`src/rtl/approx_mul_seq_ctrl_pkg.sv`:
```
// Shared definitions for the approximate sequential 8x8 multiplier.
//   - state_e        : controller FSM states
//   - MODE_*         : 2-bit per-partial-product unit selectors
//   - SHIFT_*        : accumulation shift for each partial product
//   - mul4_*         : 4x4 multiplier units (exact and two truncating variants)
package approx_mul_seq_ctrl_pkg;

  typedef enum logic [2:0] {
    StIdle,
    StLl,
    StLh,
    StHl,
    StHh,
    StDone
  } state_e;

  localparam logic [1:0] MODE_EXACT = 2'b00;
  localparam logic [1:0] MODE_AP1   = 2'b01;
  localparam logic [1:0] MODE_AP3   = 2'b10;

  localparam int unsigned SHIFT_LL  = 0;
  localparam int unsigned SHIFT_MID = 4;  // LH and HL
  localparam int unsigned SHIFT_HH  = 8;

  function automatic logic [7:0] mul4_exact(input logic [3:0] x, input logic [3:0] y);
    return {4'b0000, x} * {4'b0000, y};
  endfunction

  // ap1: exact product with its least significant bit forced to zero.
  function automatic logic [7:0] mul4_ap1(input logic [3:0] x, input logic [3:0] y);
    return mul4_exact(x, y) & 8'hFE;
  endfunction

  // ap3: exact product with its three least significant bits forced to zero.
  function automatic logic [7:0] mul4_ap3(input logic [3:0] x, input logic [3:0] y);
    return mul4_exact(x, y) & 8'hF8;
  endfunction

endpackage

```
`src/rtl/pp4_sel.sv`:
```
// Mode-selectable 4x4 partial-product unit.
// Ports:
//   i_mode [1:0] : MODE_EXACT / MODE_AP1 / MODE_AP3 (11 behaves as exact)
//   i_a, i_b [3:0] : nibble operands
//   o_pp [7:0]   : selected partial product
module pp4_sel
  import approx_mul_seq_ctrl_pkg::*;
(
  input  logic [1:0] i_mode,
  input  logic [3:0] i_a,
  input  logic [3:0] i_b,
  output logic [7:0] o_pp
);

  logic [7:0] w_exact;
  logic [7:0] w_ap1;
  logic [7:0] w_ap3;

  assign w_exact = mul4_exact(i_a, i_b);
  assign w_ap1   = mul4_ap1(i_a, i_b);
  assign w_ap3   = mul4_ap3(i_a, i_b);

  always_comb begin
    o_pp = w_exact;
    case (i_mode)
      MODE_AP1: o_pp = w_ap1;
      MODE_AP3: o_pp = w_ap3;
      default:  o_pp = w_exact;
    endcase
  end

endmodule

```
`src/rtl/approx_mul_seq_ctrl.sv`:
```
// Sequential 8x8 multiplier built from four 4x4 partial products on one shared,
// per-product configurable (exact / approximate) unit.
// Ports:
//   clk, rst            : clock, asynchronous active-high reset
//   in_valid/in_ready   : operand handshake (a, b latched on accept)
//   cfg_we/cfg_wdata    : mode register write {hh,hl,lh,ll}; dropped while busy
//   cfg, cfg_drop       : current mode, one-cycle pulse on a dropped write
//   out_valid/out_ready : result handshake, prod held until next result
//   busy, done_cnt      : not idle, count of completed output handshakes
module approx_mul_seq_ctrl
  import approx_mul_seq_ctrl_pkg::*;
#(
  parameter logic [7:0] CFG_RESET = 8'b01_01_10_10
) (
  input  logic        clk,
  input  logic        rst,
  input  logic        in_valid,
  output logic        in_ready,
  input  logic [7:0]  a,
  input  logic [7:0]  b,
  input  logic        cfg_we,
  input  logic [7:0]  cfg_wdata,
  output logic [7:0]  cfg,
  output logic        cfg_drop,
  output logic        out_valid,
  input  logic        out_ready,
  output logic [15:0] prod,
  output logic        busy,
  output logic [15:0] done_cnt
);

  state_e      r_state;
  logic [7:0]  r_a;
  logic [7:0]  r_b;
  logic [7:0]  r_op_cfg;  // cfg snapshot taken at accept, used for the whole operation
  logic [15:0] r_acc;
  logic [7:0]  r_cfg;
  logic        r_cfg_drop;
  logic        r_out_valid;
  logic [15:0] r_prod;
  logic        r_busy;
  logic        r_in_ready;
  logic [15:0] r_done_cnt;

  logic [1:0]  w_mode;
  logic [3:0]  w_na;
  logic [3:0]  w_nb;
  logic [3:0]  w_shift;
  logic [7:0]  w_pp;
  logic [15:0] w_pp_ext;

  // Route the nibbles and mode field of the active partial product to the shared unit.
  always_comb begin
    w_mode  = r_op_cfg[1:0];
    w_na    = r_a[3:0];
    w_nb    = r_b[3:0];
    w_shift = 4'(SHIFT_LL);
    case (r_state)
      StLh: begin
        w_mode  = r_op_cfg[3:2];
        w_nb    = r_b[7:4];
        w_shift = 4'(SHIFT_MID);
      end
      StHl: begin
        w_mode  = r_op_cfg[5:4];
        w_na    = r_a[7:4];
        w_shift = 4'(SHIFT_MID);
      end
      StHh: begin
        w_mode  = r_op_cfg[7:6];
        w_na    = r_a[7:4];
        w_nb    = r_b[7:4];
        w_shift = 4'(SHIFT_HH);
      end
      default: ;
    endcase
  end

  pp4_sel u_pp4_sel (
    .i_mode (w_mode),
    .i_a    (w_na),
    .i_b    (w_nb),
    .o_pp   (w_pp)
  );

  assign w_pp_ext = {8'h00, w_pp} << w_shift;

  always_ff @(posedge clk or posedge rst) begin
    if (rst) begin
      r_state     <= StIdle;
      r_a         <= 8'h00;
      r_b         <= 8'h00;
      r_op_cfg    <= 8'h00;
      r_acc       <= 16'h0000;
      r_cfg       <= CFG_RESET;
      r_cfg_drop  <= 1'b0;
      r_out_valid <= 1'b0;
      r_prod      <= 16'h0000;
      r_busy      <= 1'b0;
      r_in_ready  <= 1'b0;
      r_done_cnt  <= 16'h0000;
    end else begin
      r_cfg_drop <= cfg_we & r_busy;
      if (cfg_we && !r_busy) begin
        r_cfg <= cfg_wdata;
      end

      case (r_state)
        StIdle: begin
          r_in_ready <= 1'b1;
          // r_in_ready gates accept so nothing is taken on the first edge after reset.
          if (in_valid && r_in_ready) begin
            r_a        <= a;
            r_b        <= b;
            r_op_cfg   <= r_cfg;
            r_acc      <= 16'h0000;
            r_in_ready <= 1'b0;
            r_busy     <= 1'b1;
            r_state    <= StLl;
          end
        end
        StLl: begin
          r_acc   <= r_acc + w_pp_ext;
          r_state <= StLh;
        end
        StLh: begin
          r_acc   <= r_acc + w_pp_ext;
          r_state <= StHl;
        end
        StHl: begin
          r_acc   <= r_acc + w_pp_ext;
          r_state <= StHh;
        end
        StHh: begin
          r_acc   <= r_acc + w_pp_ext;
          r_state <= StDone;
        end
        StDone: begin
          if (!r_out_valid) begin
            r_prod      <= r_acc;
            r_out_valid <= 1'b1;
          end else if (out_ready) begin
            r_out_valid <= 1'b0;
            r_in_ready  <= 1'b1;
            r_busy      <= 1'b0;
            r_done_cnt  <= r_done_cnt + 16'd1;
            r_state     <= StIdle;
          end
        end
        default: r_state <= StIdle;
      endcase
    end
  end

  assign in_ready  = r_in_ready;
  assign cfg       = r_cfg;
  assign cfg_drop  = r_cfg_drop;
  assign out_valid = r_out_valid;
  assign prod      = r_prod;
  assign busy      = r_busy;
  assign done_cnt  = r_done_cnt;

endmodule
```
`config.mk`:
```
export PLATFORM = asap7
export DESIGN_NAME = approx_mul_seq_ctrl
export DESIGN_NICKNAME = d
export VERILOG_FILES = /design/src/rtl/approx_mul_seq_ctrl_pkg.sv /design/src/rtl/pp4_sel.sv /design/src/rtl/approx_mul_seq_ctrl.sv
export SDC_FILE = /design/constraint.sdc
export NUM_CORES = 1
export LEC_CHECK = 0
export BUFFER_PORTS_ARGS = -buffer_cell BUFx2_ASAP7_75t_R
export CORE_ASPECT_RATIO = 0.5
export CORE_UTILIZATION = 60
export CORNER = BC
export DETAILED_ROUTE_END_ITERATION = 10
export PLACE_DENSITY = 0.93
export SYNTH_ARGS = -nofsm -noshare
export SYNTH_HDL_FRONTEND = slang
export SYNTH_HIERARCHICAL = 1
export SYNTH_MINIMUM_KEEP_SIZE = 0
export SYNTH_SLANG_ARGS = --single-unit
export TNS_END_PERCENT = 30
```
`constraint.sdc`:
```
# times in ps, capacitances in fF
create_clock -name clk -period 725 [get_ports clk]
set_input_delay 36.25 -clock clk [delete_from_list [all_inputs] [get_ports clk]]
set_output_delay 36.25 -clock clk [all_outputs]
set_load 1 [all_outputs]
```
==> results.txt, run 1 <==
CTS tree: built
YS warnings: 33
Antenna cell count: 0
Worst skew pair latency: 50 ps
Global-route wire length before repair: 2760 um
DRT iter0 DRCs: 204
Maximum fanout along the worst path: 9
Hold WC Path Type: input pin to flip-flop
Synth Instances: 637
RSZ-0062 raised after global routing: false
Area grow syn2layout: 15.14%
CP max stage delay: 74 ps
Final setup TNS: 0 ps
Commonest cells post-synth: 87 x DFFASRHQNx1, 77 x INVx1, 68 x OA21x2
GPL Wtd Cong: 0.5857
Io pins: 73
Row Count: 31
Vias in the first global route: 5925
Worst endpoint data arrival time: 709 ps
Status: finished clean
Crit Path Category: flip-flop to flip-flop
Final Setup Violations: 0
Worst-margin pin slew: 140.5 ps
Main synth FF type: DFFASRHQNx1
Sequential area share after synthesis: 37.64%
WP data required: 762 ps
Total grt overflow: 0
Slowest cell on crit path: FAx1
Pins Over Slew Limit: 0
Post-CTS setup buffer count: 0
Final hold viol count: 0
Register bit total from synthesis: 87
Final Non-Filler Cells: 878
Root Buffer: BUFx4
Top cells by area, synth: DFFASRHQNx1 38%, OA21x2 7.9%, NAND2x1 5.9%
Share of cells above drive strength 1: 37.99%
Critical-path cell list: INVx1, AND2x2, AO21x1, OR2x2, OAI21x1, AND2x2, XNOR2x2, XNOR2x2, FAx1, INVx1, FAx1, OA21x2, AO221x1, OA21x2, XNOR2x1, INVx1, OA21x2, OA31x2, OAI22x1, AOI211x1, OA31x2, OA211x2, XNOR2x2, OAI21x1
Most common cell in the netlist: DFFASRHQNx1
Clock Skews: 4.943 ps
Post-DP HPWL: 1292 um
Port Buffer Count: 72
Cell variety after synth: 45
Vias per inst: 7.383
Pin count of the biggest net entering global routing: 56
Async set-reset flop share out of synthesis: 100.0%
Post-DRT Antenna Nets: 0
Post-Syn Area: 87.63 um2
DR pass1 iterations: 4
Wire length per cell: 1.940 um
CP endpoint kind: flip-flop
Ratio of final minimum period to clock period: 92.74%
Clock buffer depth: 2
DR vias: 6482
Core Area: 142.8 um2
Nets: 844
Worst-path clk slew: 22 ps
DRT Wirelength: 1703 um
Total track usage: 10.43%
Die Span Y: 10.55 um
Area leader, netlist: DFFASRHQNx1
Max Cap Viol: 0
Depth of the CTS H-tree: 3
Syn_area_per_cell: 0.1376 um2
Starting Density: 61.35%
Slew headroom: 56.08%
Area share of the largest cell type after synthesis: 37.64%
Sink Count: 87
Drt drc: 0
Post-layout min period: 672.3 ps
Critical path launch point type: flip-flop
Post-cts sizing count: 0
Inst Count DP: 839
Fmax: 1487 MHz
Die area: 201.3 um2
CTS Buf Count: 9
Die X: 19.09 um
cells by family (layout without fill, tap and decap cells):
family	count (synthesis)	after routing	synth area share, %
and+or+nand+nor	201	201	21.03
AOI/OAI and AO/OA	194	194	25.36
buffers and inverters	101	194	6.123
DFF	87	87	37.64
xor gates and xnor gates	45	45	8.353
adders and majority gates	8	8	1.448
other	1	87	0.04992
critical path: cells and delay by family (launching register included):
kind	cells	cell delay (ps)
xor gates and xnor gates	4	89
buffers and inverters	3	71
and+or+nand+nor	3	71
AOI/OAI and AO/OA	12	258
adders and majority gates	2	100
DFF	1	65
per-layer routing:
| layer | track usage (%) | part of all wire, % | wire (um) |
|---|---|---|---|
| M2 | 23.59 | 34 | 583 |
| M3 | 21.29 | 50 | 847 |
| M4 | 3.361 | 13 | 217 |
| M5 | 2.638 | 3.2 | 54 |
| M6 | 0 | 0 | 0 |
| M7 | 0 | 0 | 0 |
sequential cells by signal, summed over array words and instances, names as in the netlist:
register	cells
out_valid	1
prod	16
r_state	3
r_op_cfg	8
r_b	8
in_ready	1
cfg	8
r_a	8
done_cnt	16
r_acc	16
cfg_drop	1
busy	1
timing repair:
item,4_1_cts,5_1_grt
hold buffers,24,0
endpoints found under the setup margin,0,0
endpoints found under the hold margin,24,0
final cells by class:
class | count | area [um2]
multi-input combinational | 448 | 49.24
fill | 639 | 41.93
sequential | 87 | 32.98
timing repair buffer | 101 | 7.436
tie | 87 | 3.805
inverter | 78 | 3.470
tap | 62 | 1.808
clock inverter | 6 | 1.239
clock buffer | 9 | 0.9185
layout by cell type, fill, tap and decap left out, types with 3 or more instances in the layout:
cell | synthesis | routed
AOI21x1 | 15 | 15
XOR2x2 | 7 | 7
OA211x2 | 10 | 10
AND4x1 | 6 | 6
INVx1 | 77 | 76
MAJx2 | 5 | 5
XNOR2x2 | 31 | 31
OA31x2 | 5 | 5
NOR2x1 | 12 | 12
OA21x2 | 68 | 68
BUFx3 | 1 | 5
OR4x1 | 5 | 5
AND2x2 | 40 | 40
AO32x1 | 4 | 4
FAx1 | 3 | 3
OR3x1 | 23 | 23
BUFx4 | 0 | 9
AO21x1 | 40 | 40
NAND2x1 | 59 | 59
TIEHIx1 | 1 | 87
AO22x1 | 5 | 5
XNOR2x1 | 5 | 5
DFFASRHQNx1 | 87 | 87
OAI22x1 | 12 | 12
OAI21x1 | 23 | 23
OR2x2 | 16 | 16
NAND3x1 | 4 | 4
AO221x1 | 3 | 3
AND3x1 | 27 | 27
BUFx2 | 19 | 96
through the flow:
stage               utilization [%]  hold WS [ps]  instance area [um2]  setup slack, ps
detailed placement            67.91         39.61                96.99            61.64
global placement              67.91         39.30                96.99            79.36
floorplan                         -         37.73                91.39            121.0
CTS                           70.64       0.09279                100.9            57.72
global route                  70.64        0.1688                100.9            29.07
finish                        70.64         1.071                100.9            52.66
final timing paths:
check / from / end / cells past startpoint / slack [ps]
worst min-delay path: b[0] / r_b[0] / 2 / 1
worst max register to register: r_state[1] / r_acc[14] / 24 / 53
worst max-delay path: r_state[1] / r_acc[14] / 24 / 53
worst min register to register: prod[6] / prod[6] / 1 / 40
min in group asynchronous: rst / prod[0] / 2 / 6
max in group asynchronous: rst / cfg[4] / 3 / 593
Power of run 1 is not shown: default switching activity piles up to over one toggle a cycle in this logic, so the estimate is an artifact.
==> run 2: changes to the inputs <==
RECOVER_POWER = 100   (was default)
==> results.txt, run 2 (synthesis gave the netlist of run 1 again) <==
M2 WL: 590 um
DRT iter0 DRCs: 180
Antenna cell count: 0
Most frequent cells in the layout: 99 x BUFx2, 87 x DFFASRHQNx1, 87 x TIEHIx1, 77 x INVx1, 68 x OA21x2
Port Buffer Count: 72
DR pass1 iterations: 4
Depth of the CTS H-tree: 3
Commonest non-fill, non-tap cell in the layout: BUFx2
RR Startpoint: r_state[1]
Sink Count: 87
Worst-margin pin slew: 210.9 ps
Critical-path cell list: INVx1, AND2x2, AO21x1, OR2x2, OAI21x1, AND2x2, XNOR2x2, XNOR2x2, FAx1, INVx1, FAx1, OA21x2, AO221x1, OA21x2, XNOR2x1, INVx1, OA21x2, OA31x2, OAI22x1, AOI211x1, OA31x2, OA211x2, XNOR2x2, OAI21x1
WP depth: 24
Worst endpoint data arrival time: 709 ps
Worst R2R End: r_acc[14]
# fillers: 644
Maximum fanout along the worst path: 9
Die Span Y: 10.55 um
Critical path launch point type: flip-flop
Worst path bufs/invs: 3
Share of cells above drive strength 1: 37.50%
Ratio of final minimum period to clock period: 92.60%
Slowest cell on crit path: FAx1
Post-CTS setup buffer count: 0
Slew headroom: 34.10%
Area grow syn2layout: 14.98%
Setup slack after layout: 53.68 ps
CP endpoint kind: flip-flop
GPL Wtd Cong: 0.5857
Die area: 201.3 um2
Core Area: 142.8 um2
DRT Wirelength: 1707 um
Final hold viol count: 0
Routed M3 length: 851 um
Starting Density: 61.35%
Pin count of the biggest net entering global routing: 56
CTS tree: built
Pins Over Slew Limit: 0
Wire length per cell: 1.944 um
Final Non-Filler Cells: 878
CTS Buf Count: 9
Worst-path clk slew: 22 ps
Io pins: 73
Vias in the first global route: 5925
Worst slack at placement: 61.64 ps
Clock Skews: 4.701 ps
Util after Layout: 70.54%
Nets: 844
Worst skew pair latency: 50 ps
DR vias: 6461
CP max stage delay: 74 ps
Die X: 19.09 um
Inst Count DP: 839
Final Setup Violations: 0
Post-DP HPWL: 1292 um
Root Buffer: BUFx4
Critical path startpoint: r_state[1]
Drt drc: 0
Post-DRT Antenna Nets: 0
Global-route wire length before repair: 2760 um
WP data required: 763 ps
Total track usage: 10.43%
Reg2reg path depth: 24
R2R Setup Slk: 54 ps
Clock buffer depth: 2
Top delay family on crit path: compound AO/OA/AOI/OAI gates
Max Cap Viol: 0
RSZ-0062 raised after global routing: false
Vias per inst: 7.359
Post-layout min period: 671.3 ps
Total grt overflow: 0
M4 routed WL: 209 um
Final setup TNS: 0 ps
Row Count: 31
Worst Setup EP: r_acc[14]
Crit Path Category: flip-flop to flip-flop
Status: finished clean
Hold WC Path Type: input pin to flip-flop
Fmax: 1490 MHz
-- run 2: metal layers --
layer / vias to the layer above / track usage, %
M7: - / 0
M6: 0 / 0
M5: 2 / 2.638
M4: 68 / 3.361
M3: 497 / 21.29
M2: 3490 / 23.59
M1: 2404 / -
-- run 2: worst min-delay path by stage --
stage / start / endpoint / slack (ps) / cells past startpoint
2_1_floorplan: cfg_we / cfg_drop / 38 / 1
3_3_place_gp: prod[8] / prod[8] / 39 / 1
3_5_place_dp: prod[6] / prod[6] / 40 / 1
4_1_cts: b[0] / r_b[0] / 0.09 / 2
5_1_grt: b[0] / r_b[0] / 0.2 / 2
6_report: b[0] / r_b[0] / 0.8 / 2
-- run 2: through the flow --
step | hold WS [ps] | area [um2]
after global routing | 0.1688 | 100.7
after CTS | 0.09279 | 100.9
final | 0.7835 | 100.7
after floorplan | 37.73 | 91.39
after global placement | 39.30 | 96.99
after detailed placement | 39.61 | 96.99
-- run 2: area by class of cell --
class | instances | area [um2] | share of cell area [%]
Tie cell | 87 | 3.805 | 3.777
Clock buffer | 9 | 0.9185 | 0.9117
Tap cell | 62 | 1.808 | 1.794
Sequential cell | 87 | 32.98 | 32.74
Timing Repair Buffer | 101 | 7.392 | 7.337
Clock inverter | 6 | 1.239 | 1.230
Inverter | 78 | 3.455 | 3.430
Multi-Input combinational cell | 448 | 49.15 | 48.78
-- run 2: timing repair --
action | CTS | global route
gates resized for setup | 0 | 0
endpoints found under the hold margin | 24 | 0
hold buffers | 24 | 0
Power of run 2 is left out for the same reason.
==> run 3: changes to the inputs <==
SYNTH_HIERARCHICAL = default   (was 1)
SYNTH_MINIMUM_KEEP_SIZE = default   (was 0)
==> results.txt, run 3 <==
Critical path launch point type: flip-flop
Multi-input gate area: 48.30 um2
FF+latch area: 32.98 um2
Register bit total from synthesis: 87
Core Area: 141.9 um2
Total track usage: 10.68%
Clock Skews: 4.737 ps
Status: finished clean
Pins Over Slew Limit: 0
Cell variety after synth: 45
Ratio of final minimum period to clock period: 91.97%
RSZ-0062 raised after global routing: false
Hold path cells: 3
Drt drc: 0
Die X: 19.01 um
Antenna cell count: 0
DRT iter0 DRCs: 196
Vias per inst: 7.568
Vias in the first global route: 5847
Area share of the largest cell type after synthesis: 38.00%
DR pass1 iterations: 6
Wire length per cell: 2.012 um
Worst skew pair latency: 51 ps
R2R Setup Slk: 58 ps
DRT Wirelength: 1718 um
Synth Instances: 615
RR Startpoint: r_state[1]
Commonest cells post-synth: 87 x DFFASRHQNx1, 74 x INVx1, 66 x OA21x2
Async set-reset flop share out of synthesis: 100.0%
Fmax: 1500 MHz
Global-route wire length before repair: 2801 um
Sequential area share after synthesis: 38.00%
Main synth FF type: DFFASRHQNx1
WP data required: 762 ps
Worst R2R End: r_acc[13]
Maximum fanout along the worst path: 15
YS warnings: 1
Die area: 199.7 um2
CTS Buf Count: 9
Worst-path clk slew: 23 ps
Syn_area_per_cell: 0.1411 um2
Hold WC Path Type: input pin to flip-flop
Most frequent cells in the layout: 101 x BUFx2, 87 x DFFASRHQNx1, 87 x TIEHIx1, 74 x INVx1, 66 x OA21x2
Port Buffer Count: 72
Row Count: 31
Max Cap Viol: 0
Slew headroom: 36.23%
Post-layout min period: 666.8 ps
Sink Count: 87
Final hold viol count: 0
Total grt overflow: 0
Commonest non-fill, non-tap cell in the layout: BUFx2
Hold_sp: b[2]
Worst hold endpoint: r_b[2]
Reg2reg path depth: 20
Clock buffer depth: 2
Post-DRT Antenna Nets: 0
Depth of the CTS H-tree: 3
Top cells by area, synth: DFFASRHQNx1 38%, OA21x2 7.8%, XNOR2x2 5.2%
DR vias: 6463
Pin count of the biggest net entering global routing: 58
Share of cells above drive strength 1: 38.89%
CP endpoint kind: flip-flop
# fillers: 676
Crit Path Category: flip-flop to flip-flop
CTS tree: built
Post-CTS setup buffer count: 0
Post-DP HPWL: 1311 um
Post-Syn Area: 86.80 um2
Most common cell in the netlist: DFFASRHQNx1
Worst-margin pin slew: 204.1 ps
Area leader, netlist: DFFASRHQNx1
Final Setup Violations: 0
Worst endpoint data arrival time: 703 ps
GPL Wtd Cong: 0.5883
Final setup TNS: 0 ps
Nets: 823
Starting Density: 61.16%
Post-cts sizing count: 0
Area grow syn2layout: 14.58%
Root Buffer: BUFx4
Die Span Y: 10.51 um
Io pins: 73
-- run 3: changes by cell type in the layout (fill, tap and decap cells not counted), moves of 4 or more --
cell	before	now
OR2x2	16	20
OAI21x1	23	19
OA22x2	1	7
AOI211x1	2	7
FAx1	3	7
MAJx2	5	12
OAI22x1	12	5
NAND2x1	60	47
OA31x2	5	1
AND2x2	40	27
OA222x2	0	4
-- run 3: worst max-delay path by stage --
stage / depth (start not counted) / startpoint / to / slack (ps)
finish: 20 / r_state[1] / r_acc[13] / 58
global route: 20 / r_state[1] / r_acc[11] / 40
CTS: 20 / r_state[1] / r_acc[13] / 62
detailed placement: 20 / r_state[1] / r_acc[13] / 66
global placement: 21 / r_state[1] / r_acc[13] / 78
floorplan: 23 / r_state[1] / r_acc[13] / 134
-- run 3: cell families after synthesis --
group	count (synthesis)	share of synthesized area, %
XOR/XNOR	39	7.290
adder cells (fa/ha/maj)	19	3.460
AO/OA/AOI/OAI	193	26.44
AND/OR/NAND/NOR	177	18.46
buffers and inverters	99	6.299
flip-flops	87	38.00
other	1	0.05039
-- run 3: critical path, stage by stage, from the launching register on --
cell         delay, ps
DFFASRHQNx1         81
AO21x1              48
AO21x1              36
AOI211x1            21
XNOR2x2             25
XNOR2x2             27
FAx1                67
FAx1                80
AND3x1              22
FAx1                26
INVx1               15
FAx1                28
OA21x2              21
OA21x2              17
OA22x2              19
OA222x2             26
OA21x2              18
OA22x2              21
OA21x2              18
XNOR2x1             17
AO31x2              16
-- run 3: final cells by class --
cell class,instances,share of cell area [%]
repair buffers,100,7.330
multi-input cells,428,48.57
flip-flops and latches,87,33.16
tie cells,87,3.826
inverters,74,3.255
well taps,62,1.818
clock inverters,6,1.041
clock buffers,10,0.9969
-- run 3: metal layers --
metal  track usage, %  routed length [um]  share of wire, %
M7                  0                   0                 0
M6                  0                   0                 0
M5              2.309                  45               2.6
M4              3.655                 220                13
M3              21.33                 848                49
M2              24.96                 604                35
-- run 3: metrics by stage --
stage / cells / utilization [%] / hold WS [ps] / setup WS [ps] / area, um2
floorplan: 701 / - / 36.88 / 134.0 / 90.56
global placement: 813 / 67.40 / 37.96 / 78.41 / 95.66
detailed placement: 813 / 67.40 / 38.34 / 66.09 / 95.66
CTS: 854 / 70.12 / 5.778 / 61.70 / 99.51
global route: 854 / 70.07 / 7.502 / 39.94 / 99.45
finish: 854 / 70.07 / 9.476 / 58.18 / 99.45
-- run 3: what timing repair did --
item	in CTS	in global routing
hold endpoints to repair	25	0
hold buffers	25	0
endpoints found under the setup margin	0	0
Power of run 3 is left out for the same reason.
